$ cat src/rtl/vending_core_param.sv
// Parametrised vending controller core: per-slot stock/price, buy/restock/retrieve/reprice
// transactions through a start/done handshake with a registered error code.
//
// state    | meaning
// S_IDLE   | waiting for start; request fields latched on start
// S_CHECK  | evaluate error code and change into registers
// S_COMMIT | apply stock/price/cash updates when no error
// S_FINISH | load done/err/err_code/change outputs, return to idle
module vending_core_param #(
    parameter int N_TYPES     = 8,
    parameter int TYPE_W      = 3,
    parameter int SUPPLY_W    = 4,
    parameter int PRICE_W     = 4,
    parameter int AMT_W       = 4,
    parameter int MONEY_W     = 7,
    parameter int ACC_W       = 9,
    parameter int HIST_W      = 12,
    parameter int INIT_SUPPLY = 5,
    parameter int INIT_PRICE  = 3
) (
    input  logic                clk,
    input  logic                rst,
    input  logic                start,
    input  logic [1:0]          mode,
    input  logic [TYPE_W-1:0]   sel_type,
    input  logic [MONEY_W-1:0]  money,
    input  logic [AMT_W-1:0]    qty,
    output logic                busy,
    output logic                done,
    output logic                err,
    output logic [2:0]          err_code,
    output logic [MONEY_W-1:0]  change,
    output logic [ACC_W-1:0]    acc,
    output logic [ACC_W-1:0]    retrieved,
    output logic [HIST_W-1:0]   history,
    output logic [SUPPLY_W-1:0] stock,
    output logic [PRICE_W-1:0]  price
);
    typedef enum logic [1:0] {S_IDLE, S_CHECK, S_COMMIT, S_FINISH} state_t;

    localparam logic [1:0] M_BUY = 2'd0, M_RESTOCK = 2'd1, M_RETRIEVE = 2'd2, M_REPRICE = 2'd3;
    localparam int COST_W = PRICE_W + AMT_W;
    localparam int W1     = (ACC_W > COST_W) ? ACC_W : COST_W;
    localparam int CMP_W  = ((W1 > MONEY_W) ? W1 : MONEY_W) + 1;
    localparam int RS_W   = ((SUPPLY_W > AMT_W) ? SUPPLY_W : AMT_W) + 1;
    localparam int HS_W   = ((HIST_W > ACC_W) ? HIST_W : ACC_W) + 1;

    state_t state, state_nx;

    logic [SUPPLY_W-1:0] stock_mem [N_TYPES];
    logic [PRICE_W-1:0]  price_mem [N_TYPES];

    logic [1:0]         mode_q;
    logic [TYPE_W-1:0]  type_q;
    logic [MONEY_W-1:0] money_q;
    logic [AMT_W-1:0]   qty_q;
    logic [2:0]         code_q;
    logic [MONEY_W-1:0] change_q;

    logic                in_range;
    logic [SUPPLY_W-1:0] cur_stock;
    logic [PRICE_W-1:0]  cur_price;
    logic [PRICE_W-1:0]  new_price;
    logic [COST_W-1:0]   cost;
    logic [CMP_W-1:0]    money_w, cost_w, acc_sum;
    logic [RS_W-1:0]     stock_w, qty_w, rs_sum;
    logic [HS_W-1:0]     hist_sum;
    logic [2:0]          code_nx;
    logic [MONEY_W-1:0]  change_nx;

    assign busy  = (state != S_IDLE);
    assign stock = (int'(sel_type) < N_TYPES) ? stock_mem[sel_type] : '0;
    assign price = (int'(sel_type) < N_TYPES) ? price_mem[sel_type] : '0;

    always_ff @(posedge clk or posedge rst) begin
        if (rst) state <= S_IDLE;
        else     state <= state_nx;
    end

    always_comb begin
        state_nx = state;
        case (state)
            S_IDLE:   if (start) state_nx = S_CHECK;
            S_CHECK:  state_nx = S_COMMIT;
            S_COMMIT: state_nx = S_FINISH;
            S_FINISH: state_nx = S_IDLE;
            default:  state_nx = S_IDLE;
        endcase
    end

    // All checks work on the latched request so later input changes are ignored.
    always_comb begin
        in_range  = (int'(type_q) < N_TYPES);
        cur_stock = in_range ? stock_mem[type_q] : '0;
        cur_price = in_range ? price_mem[type_q] : '0;
        new_price = qty_q[PRICE_W-1:0];
        cost      = {{AMT_W{1'b0}}, cur_price} * {{PRICE_W{1'b0}}, qty_q};
        money_w   = CMP_W'(money_q);
        cost_w    = CMP_W'(cost);
        acc_sum   = CMP_W'(acc) + cost_w;
        stock_w   = RS_W'(cur_stock);
        qty_w     = RS_W'(qty_q);
        rs_sum    = stock_w + qty_w;
        hist_sum  = HS_W'(history) + HS_W'(acc);

        code_nx = 3'd0;
        case (mode_q)
            M_BUY: begin
                if (!in_range)                               code_nx = 3'd1;
                else if (qty_q == '0)                        code_nx = 3'd2;
                else if (stock_w < qty_w)                    code_nx = 3'd3;
                else if (money_w < cost_w)                   code_nx = 3'd4;
                else if (acc_sum > CMP_W'({ACC_W{1'b1}}))    code_nx = 3'd5;
            end
            M_RESTOCK: begin
                if (!in_range)                               code_nx = 3'd1;
                else if (qty_q == '0)                        code_nx = 3'd2;
                else if (rs_sum > RS_W'({SUPPLY_W{1'b1}}))   code_nx = 3'd6;
            end
            M_REPRICE: begin
                if (!in_range)                               code_nx = 3'd1;
                else if (new_price == '0)                    code_nx = 3'd7;
            end
            default: code_nx = 3'd0;
        endcase

        change_nx = '0;
        if (mode_q == M_BUY)
            change_nx = (code_nx == 3'd0) ? MONEY_W'(money_w - cost_w) : money_q;
    end

    always_ff @(posedge clk or posedge rst) begin
        if (rst) begin
            for (int i = 0; i < N_TYPES; i++) begin
                stock_mem[i] <= SUPPLY_W'(INIT_SUPPLY);
                price_mem[i] <= PRICE_W'(INIT_PRICE);
            end
            mode_q    <= '0;
            type_q    <= '0;
            money_q   <= '0;
            qty_q     <= '0;
            code_q    <= '0;
            change_q  <= '0;
            acc       <= '0;
            retrieved <= '0;
            history   <= '0;
            change    <= '0;
            err       <= 1'b0;
            err_code  <= '0;
            done      <= 1'b0;
        end else begin
            done <= (state == S_FINISH);
            case (state)
                S_IDLE: if (start) begin
                    mode_q  <= mode;
                    type_q  <= sel_type;
                    money_q <= money;
                    qty_q   <= qty;
                end
                S_CHECK: begin
                    code_q   <= code_nx;
                    change_q <= change_nx;
                end
                S_COMMIT: if (code_q == 3'd0) begin
                    case (mode_q)
                        M_BUY: begin
                            stock_mem[type_q] <= cur_stock - SUPPLY_W'(qty_q);
                            acc               <= ACC_W'(acc_sum);
                        end
                        M_RESTOCK: stock_mem[type_q] <= SUPPLY_W'(rs_sum);
                        M_RETRIEVE: begin
                            retrieved <= acc;
                            acc       <= '0;
                            history   <= (hist_sum > HS_W'({HIST_W{1'b1}})) ? {HIST_W{1'b1}}
                                                                             : HIST_W'(hist_sum);
                        end
                        default: price_mem[type_q] <= new_price;
                    endcase
                end
                S_FINISH: begin
                    err      <= (code_q != 3'd0);
                    err_code <= code_q;
                    change   <= change_q;
                end
                default: ;
            endcase
        end
    end
endmodule
$ cat config.mk
export PLATFORM = asap7
export DESIGN_NAME = vending_core_param
export DESIGN_NICKNAME = d
export VERILOG_FILES = /design/src/rtl/vending_core_param.sv
export SDC_FILE = /design/constraint.sdc
export NUM_CORES = 1
export LEC_CHECK = 0
export ABC_AREA = 0
export BUFFER_PORTS_ARGS = -buffer_cell BUFx3_ASAP7_75t_R
export CORE_ASPECT_RATIO = 1.75
export CORE_MARGIN = 1
export CORE_UTILIZATION = 45
export CORNER = BC
export DETAILED_ROUTE_END_ITERATION = 12
export PLACE_DENSITY_LB_ADDON = 0.2
export SLEW_MARGIN = 20
export SYNTH_ARGS = -nofsm -noshare
export SYNTH_HDL_FRONTEND = slang
export SYNTH_SLANG_ARGS = --single-unit
$ cat constraint.sdc
# times in ps, capacitances in fF
create_clock -name clk -period 1440 [get_ports clk]
set_clock_uncertainty 20 [all_clocks]
set_input_delay 0 -clock clk [delete_from_list [all_inputs] [get_ports clk]]
set_output_delay 0 -clock clk [all_outputs]
set_load 2 [all_outputs]
==> results of run 1 <==
## layer usage
metal,GRT usage,up-vias,wire length [um],share of wire
M7,0,-,0,0
M6,0,0,0,0
M5,0.0325,0,96,0.032
M4,0.0243,71,189,0.063
M3,0.249,401,1770,0.59
M2,0.197,5440,946,0.31
M1,-,3557,-,-
## sequential cells by signal, summed over array words and instances, names as in the netlist, 4 cells and up
register / cells
price_mem: 32
stock_mem: 32
history: 12
acc: 9
retrieved: 9
change: 7
change_q: 7
money_q: 7
new_price: 4
## synthesized netlist by cell type, drive strengths merged (3+ instances only)
cell type,n,share of area
DFFASRHQN,134,0.39
OA21,118,0.093
OR3,44,0.030
AOI22,3,0.0034
NOR2,22,0.015
OA211,36,0.032
AO32,6,0.0054
OR2,19,0.013
AND4,7,0.0055
AO22,5,0.0051
INV,129,0.044
AOI211,5,0.0068
AO21,46,0.031
AO211,3,0.0054
XNOR2,20,0.025
AND3,16,0.011
OA22,12,0.014
AO221,4,0.0045
OAI22,6,0.0068
OAI21,7,0.0063
AO31,3,0.0054
MAJ,15,0.015
AND2,32,0.022
AOI21,14,0.013
AOI221,3,0.0047
FA,19,0.030
OR4,8,0.0063
XOR2,3,0.0037
BUF,64,0.038
NAND2,154,0.10
## metrics by stage
step	instances	utilization	hold WS, ps	setup slack (ps)	power (mW)
floorplan	1098	-	-15.5	806	0.811
global placement	1268	0.501	-4.38	677	0.893
detailed placement	1268	0.501	-4.35	667	0.896
CTS	1404	0.552	0.967	662	1.11
global route	1404	0.552	3.56	625	1.15
finish	1404	0.552	5.57	655	1.10
## cells by family (layout without fill, tap and decap cells)
group | after synthesis | in the layout | synth area share
xor+xnor | 23 | 23 | 0.0285
compound gates | 274 | 274 | 0.241
fa+ha+maj | 34 | 34 | 0.0452
simple gates | 306 | 306 | 0.210
flops | 134 | 134 | 0.393
buf+inv | 193 | 335 | 0.0816
other cells | 1 | 134 | 0.000338
## worst reg2reg max path, stage delays in order (launching register included)
cell and delay [ps]:
DFFASRHQNx1 112, INVx1 75, AND2x2 28, AO221x1 23, AOI211x1 50, NOR2x1 33, AND2x2 24, FAx1 39
INVx1 14, FAx1 31, INVx1 25, FAx1 63, INVx1 20, FAx1 31, INVx1 13, MAJx2 23
AO21x1 17, FAx1 24, INVx1 13, AO21x1 20, OAI21x1 29, AND4x1 26, AO221x1 15
## worst paths after layout
kind                                             end  slack [ps]  cells after the start
max                          change_q[5]$_DFFE_PP0P_         655                     22
min in group asynchronous  price_mem[25]$_DFFE_PP1P_          15                      8
min                         new_price[1]$_DFFE_PP0P_           6                      8
min reg2reg                   history[8]$_DFFE_PP0P_          19                      1
max in group asynchronous  stock_mem[30]$_DFFE_PP1P_        1236                      9
max reg2reg                  change_q[5]$_DFFE_PP0P_         655                     22
## power by group through the flow
stage | sequential, mW | combinational (mW) | clock [mW]
final | 0.272 | 0.639 | 0.194
after CTS | 0.272 | 0.640 | 0.197
after floorplan | 0.241 | 0.570 | 0
after global routing | 0.276 | 0.670 | 0.201
after detailed placement | 0.274 | 0.622 | 0
after global placement | 0.274 | 0.619 | 0
## area by class of cell
type / instances / share of cell area
clock buffer: 26 / 0.0419
clock inverter: 6 / 0.00309
multi-input combinational: 637 / 0.436
timing repair buffer: 174 / 0.0883
sequential: 134 / 0.326
inverter: 129 / 0.0364
tap: 164 / 0.0307
tie: 134 / 0.0376
==> flow_summary.yaml, run 1 <==
status:
  status: "complete, no violations"
layout:
  nets: 1265
  fillers: 1536
  regArea_um2: 50.8
  layout_commonest_cell: "NAND2x1"
  multi_input_area_um2: 67.9
  n_antenna_cell: 0
  design_area_um2: 156
  syn_to_final_growth_pct: 20.5
  layout_common_cells: "154 x NAND2x1, 134 x DFFASRHQNx1, 134 x TIEHIx1"
  drive_above_1_share: 0.381
timing:
  setup-tns-final_ps: 0
  finalCriticalPeriod_ps: 785
  fmax_ghz: 1.27
  grt_setup_unrepaired: "false"
  setup_viol: 0
  relSlewSlack: 0.254
  maxSlewViolCount: 0
  tightest_slew_ps: 239
  hold_viol_final: 0
  post-route-period-util: 0.545
grt:
  gr-total-overflow: 0
  grt_pass1_wl_um: 4660
  grt_max_degree: 73
  grt_pass1_vias: 8816
  track_usage: 0.105
logic_synthesis:
  yosysSeqAreaShare: 0.393
  syn_inst: 965
  synthArstFlopShare: 1.00
  yosys_warnings: 1
  syn_avg_cell_area_um2: 0.134
  yosys_most_used_dff: "DFFASRHQNx1"
  ys_types: 40
  synth_area_um2: 129
  synth_seq_cells: 134
critical_path:
  arrival_ps: 808
  critPathMostFrequentCell: "INVx1"
  cpPeakStageDelay_ps: 112
  rr_startpoint: "type_q[0]$_DFFE_PP0P_"
  slowest_stage: "DFFASRHQNx1"
  crit_fanout: 35
  path_cells: "INVx1 -> AND2x2 -> AO221x1 -> AOI211x1 -> NOR2x1 -> AND2x2 -> FAx1 -> INVx1 -> FAx1 -> INVx1 -> FAx1 -> INVx1 -> FAx1 -> INVx1 -> MAJx2 -> AO21x1 -> FAx1 -> INVx1 -> AO21x1 -> OAI21x1 -> AND4x1 -> AO221x1"
  critPathCaptureType: "flop"
  cp-start-kind: "flop"
  critPathKind: "reg -> reg"
  crit_buf_inv: 6
  cp_top_family: "adder cells"
  cp-startpoint: "type_q[0]$_DFFE_PP0P_"
  critPathRequiredTime_ps: 1463
placement:
  post_dp_cell_area_um2: 141
  dpl.hpwl_um: 2190
  place_congestion: 0.549
  io_buffers: 69
run:
  drv_cap: 0
pwr:
  ir_worst_vdd_v: 0.00209
  intPower_mw: 0.638
  pwr-share-clk: 0.176
  seqPwrFrac: 0.246
  p_sw_frac: 0.423
  power.density_mw_per_mm2: 7090
  switching_power_mw: 0.467
  comb_power_share: 0.578
  p_leak_nw: 83.4
cts:
  post_cts_resized: 0
  cts_sinks: 134
  cts-htree-levels: 4
  cts_tree: "done"
  clockBufferDepth: 2
  root_buffer: "BUFx8"
  cts_buffers: 17
  clock_latency_ps: 60
  clk_pin_slew_ps: 9
  holdBufCountCts: 104
  postCtsSetupBuffers: 0
route:
  vias: 9469
  drc: 0
  drtPass1Iterations: 4
  viasPerCell: 6.74
  post_drt_wl_per_cell_um: 2.14
  ant_nets: 0
  wirelength_um: 3000
  drtIter0Drc: 248
die:
  rows: 82
  dieHeight_um: 24.4
  pin_count: 70
  dieArea_um2: 362
  start_util: 0.458
  die_w_um: 14.8
  fp.coreArea_um2: 282
min_path:
  worstHoldPathType: "in -> reg"
  hp-start: "qty[1]"
Power figures use the tool's default switching activity.
==> inputs of run 2 (changes only) <==
- clock period: 1440 -> 730 ps (I/O delays scaled with it)
==> flow_summary.yaml, run 2 (synthesized netlist as in run 1, its figures left out) <==
timing:
  finalCriticalPeriod_ps: 681
  relSlewSlack: 0.253
  fmax_ghz: 1.47
  tightest_slew_ps: 239
  grt_setup_unrepaired: "false"
  hold_slack_ps: 1.52
  maxSlewViolCount: 0
  setup-tns-final_ps: 0
  hold_viol_final: 0
  post-route-period-util: 0.933
  setup_viol: 0
placement:
  place_inst: 1278
  post_dp_cell_area_um2: 142
  place_congestion: 0.562
  dpl.hpwl_um: 2180
  io_buffers: 69
cts:
  cts_sinks: 134
  clockBufferDepth: 2
  clk_pin_slew_ps: 10
  cts-htree-levels: 4
  cts_buffers: 17
  cts_tree: "done"
  root_buffer: "BUFx8"
  clock_latency_ps: 71
  postCtsSetupBuffers: 0
die:
  fp.coreArea_um2: 282
  rows: 82
  start_util: 0.458
  dieHeight_um: 24.4
  die_w_um: 14.8
  dieArea_um2: 362
  pin_count: 70
layout:
  design_area_um2: 157
  n_antenna_cell: 0
  syn_to_final_growth_pct: 21.5
  nets: 1276
  fillers: 1555
  layout_commonest_cell: "NAND2x1"
  drive_above_1_share: 0.386
  layout_common_cells: "154 x NAND2x1, 134 x DFFASRHQNx1, 134 x TIEHIx1"
  stdcell_count: 1415
  reg_top3: "price_mem x32, stock_mem x32, history x12"
grt:
  gr-total-overflow: 0
  grt_max_degree: 82
  grt_pass1_vias: 8871
  grt_pass1_wl_um: 4660
  track_usage: 0.105
critical_path:
  critPathKind: "reg -> reg"
  crit_fanout: 15
  critPathCaptureType: "flop"
  critPathRequiredTime_ps: 759
  cp-start-kind: "flop"
  arrival_ps: 710
route:
  wl_m3_um: 1750
  dr_wl_m4_um: 184
  post_drt_wl_per_cell_um: 2.11
  drtIter0Drc: 168
  drc: 0
  wirelength_um: 2990
  ant_nets: 0
  drtPass1Iterations: 6
  viasPerCell: 6.71
  vias: 9499
  drt-m2-wl_um: 937
run:
  drv_cap: 0
pwr:
  finalPower_mw: 2.24
  p_leak_nw: 84.6
  ir_worst_vdd_v: 0.00453
  power.density_mw_per_mm2: 14200
min_path:
  worstHoldPathType: "in -> reg"
status:
  status: "complete, no violations"
[run 2: cell count changes in the layout (fill, tap and decap cells not counted), sizes merged]
cell | before | now
INV | 135 | 137
BUF | 200 | 209
[run 2: critical path, cell delays in order (launching register included)]
cell and delay, ps:
DFFASRHQNx1 77, INVx1 37, NAND2x1 21, OA22x2 26, NAND2x1 18, AND2x2 23, XNOR2x2 21, XNOR2x2 27
FAx1 44, INVx1 14, FAx1 26, INVx1 26, FAx1 40, BUFx3 20, INVx1 10, FAx1 27
INVx1 13, MAJx2 23, AO21x1 17, FAx1 23, INVx1 14, AO21x1 20, OA21x2 24, OR5x1 33
AO32x1 22
[run 2: final cells by class]
class,count,area (um^2),area share
Multi-Input combinational cell,637,67.9,0.432
Sequential cell,134,50.8,0.323
Timing Repair Buffer,185,14.7,0.0937
Clock buffer,24,6.60,0.0420
Tie cell,134,5.86,0.0373
Inverter,129,5.67,0.0361
Tap cell,164,4.78,0.0304
Clock inverter,8,0.714,0.00455
[run 2: final timing paths]
| check | from | to | slack (ps) | cells after the start |
|---|---|---|---|---|
| hold reg to reg | history[8]$_DFFE_PP0P_ | history[8]$_DFFE_PP0P_ | 19 | 1 |
| setup reg to reg | type_q[2]$_DFFE_PP0P_ | change_q[0]$_DFFE_PP0P_ | 49 | 24 |
| hold / removal | sel_type[0] | type_q[0]$_DFFE_PP0P_ | 2 | 5 |
| min in group asynchronous | rst | stock_mem[20]$_DFFE_PP1P_ | 9 | 9 |
| setup / recovery | type_q[2]$_DFFE_PP0P_ | change_q[0]$_DFFE_PP0P_ | 49 | 24 |
| max in group asynchronous | rst | stock_mem[30]$_DFFE_PP1P_ | 536 | 10 |
[run 2: per-stage QoR]
step | setup WS, ps | utilization
final | 48.7 | 0.557
after global routing | 29.4 | 0.557
after CTS | 57.4 | 0.556
after detailed placement | 61.1 | 0.504
after global placement | 70.1 | 0.504
after floorplan | 96.3 | -
[run 2: repair_timing]
action | 4_1_cts | 5_1_grt
gates resized for setup | 0 | 0
endpoints found under the setup margin | 0 | 0
endpoints found under the hold margin | 76 | 1
hold buffers | 104 | 1
[run 2: metal layers]
metal | up-vias | track usage
M4 | 76 | 0.0221
M2 | 5406 | 0.195
M1 | 3579 | -
M3 | 436 | 0.250
M6 | 0 | 0
M5 | 2 | 0.0372
M7 | - | 0
[run 2: where the power goes]
part           leakage (nW)  switching (mW)  total, mW  internal, mW
sequential             14.6           0.132      0.519         0.387
combinational          63.0           0.672       1.31         0.640
clock                  7.09           0.138      0.404         0.266
==> inputs of run 3 (changes only) <==
- CELL_PAD_IN_SITES_DETAIL_PLACEMENT: default -> 2
- CELL_PAD_IN_SITES_GLOBAL_PLACEMENT: default -> 2
- CORE_UTILIZATION: 45 -> 41
==> flow_summary.yaml, run 3 (synthesized netlist as in run 1, its figures left out) <==
grt:
  grt_pass1_wl_um: 5490
  track_usage: 0.113
  grt_pass1_vias: 9672
  gr-total-overflow: 0
  grt_max_degree: 77
route:
  drtIter0Drc: 206
  wl_m3_um: 2200
  drc: 0
  post_drt_wl_per_cell_um: 2.52
  drt-m2-wl_um: 1140
  drtPass1Iterations: 4
  top_layer_used: "M5"
  wirelength_um: 3590
  viasPerCell: 6.86
  ant_nets: 0
  vias: 9755
  dr_wl_m4_um: 169
layout:
  syn_to_final_growth_pct: 21.5
  layout_common_cells: "154 x NAND2x1, 134 x DFFASRHQNx1, 134 x TIEHIx1"
  stdcell_count: 1422
  post-route-util: 0.505
  reg_top3: "price_mem x32, stock_mem x32, history x12"
  nets: 1275
  layout_commonest_cell: "NAND2x1"
  drive_above_1_share: 0.386
  n_antenna_cell: 0
critical_path:
  path_cells: "NOR2x1 -> OA211x2 -> AOI21x1 -> NAND2x1 -> AND2x2 -> XNOR2x2 -> XNOR2x2 -> FAx1 -> INVx1 -> FAx1 -> INVx1 -> FAx1 -> INVx1 -> FAx1 -> INVx1 -> MAJx2 -> AO21x1 -> FAx1 -> INVx1 -> AO21x1 -> OAI21x1 -> AND4x1 -> AO221x1"
  critPathRequiredTime_ps: 753
  cp-startpoint: "type_q[1]$_DFFE_PP0P_"
  arrival_ps: 707
  crit_fanout: 14
  cp_top_family: "adder cells"
  cpPeakStageDelay_ps: 77
  crit_buf_inv: 5
  rr_startpoint: "type_q[1]$_DFFE_PP0P_"
  cp-start-kind: "flop"
  critPathCaptureType: "flop"
  slowest_stage: "DFFASRHQNx1"
  critPathKind: "reg -> reg"
timing:
  grt_setup_unrepaired: "false"
  hold_viol_final: 0
  hold_slack_ps: 3.60
  setup-tns-final_ps: 0
  tightest_slew_ps: 195
  post-route-period-util: 0.936
  relSlewSlack: 0.389
  setup_viol: 0
  finalCriticalPeriod_ps: 684
  maxSlewViolCount: 0
  fmax_ghz: 1.46
cts:
  cts_sinks: 134
  cts_buffers: 17
  clockBufferDepth: 2
  clock_latency_ps: 62
  root_buffer: "BUFx8"
  cts-htree-levels: 4
  clk_pin_slew_ps: 11
  cts_tree: "done"
pwr:
  finalPower_mw: 2.23
  ir_worst_vdd_v: 0.00347
  power.density_mw_per_mm2: 14200
  p_leak_nw: 84.3
die:
  rows: 86
  dieArea_um2: 393
  fp.coreArea_um2: 311
  pin_count: 70
  start_util: 0.416
  die_w_um: 15.4
  dieHeight_um: 25.5
placement:
  place_inst: 1288
  io_buffers: 69
  dpl.hpwl_um: 2540
  place_congestion: 0.558
min_path:
  hp-start: "sel_type[1]"
  worstHoldPathType: "in -> reg"
run:
  drv_cap: 0
status:
  status: "complete, no violations"
run 3: cell types whose count changed in the layout (fill, tap and decap cells not counted), sizes merged:
cell and delta:
BUF -5, INV +3, CKINVDC +1
run 3: through the flow:
stage | setup WS (ps) | area, um^2
final | 46.4 | 157
after global routing | 13.4 | 157
after CTS | 46.0 | 157
after detailed placement | 51.9 | 143
after global placement | 65.7 | 143
after floorplan | 96.3 | 135
run 3: layout make-up:
type                    count  area [um^2]
fillers                  2179          154
flip-flops and latches    134         50.8
multi-input cells         637         67.9
clock buffers              20         5.79
clock inverters            12         1.36
well taps                 172         5.02
inverters                 129         5.67
repair buffers            184         14.7
tie cells                 134         5.86
run 3: where the power goes:
part / switching (mW) / leakage, nW / internal (mW) / total (mW)
logic: 0.697 / 63.0 / 0.634 / 1.33
clock network: 0.146 / 6.68 / 0.237 / 0.383
registers: 0.134 / 14.6 / 0.387 / 0.521
run 3: per-layer routing:
layer	vias to the layer above	global-route usage
M2	5726	0.203
M4	59	0.0193
M7	-	0
M5	0	0.0250
M6	0	0
M3	393	0.289
M1	3577	-
run 3: worst min-delay path, cell delays in order:
cell and delay (ps):
BUFx2 10, BUFx3 28, BUFx2 25, OA21x2 16
BUFx2 12
run 3: worst paths after layout:
kind | end | slack [ps] | cells after the start
worst max register to register | change_q[5]$_DFFE_PP0P_ | 46 | 23
worst min-delay path | type_q[1]$_DFFE_PP0P_ | 4 | 5
min in group asynchronous | price_mem[24]$_DFFE_PP1P_ | 13 | 8
worst max-delay path | change_q[5]$_DFFE_PP0P_ | 46 | 23
worst min register to register | history[2]$_DFFE_PP0P_ | 19 | 1
max in group asynchronous | stock_mem[26]$_DFFE_PP1P_ | 544 | 9
run 3: timing repair:
item,in CTS,in global routing
setup buffers,0,0
resized for setup,0,0
hold endpoints to repair,83,0
hold buffers,102,0
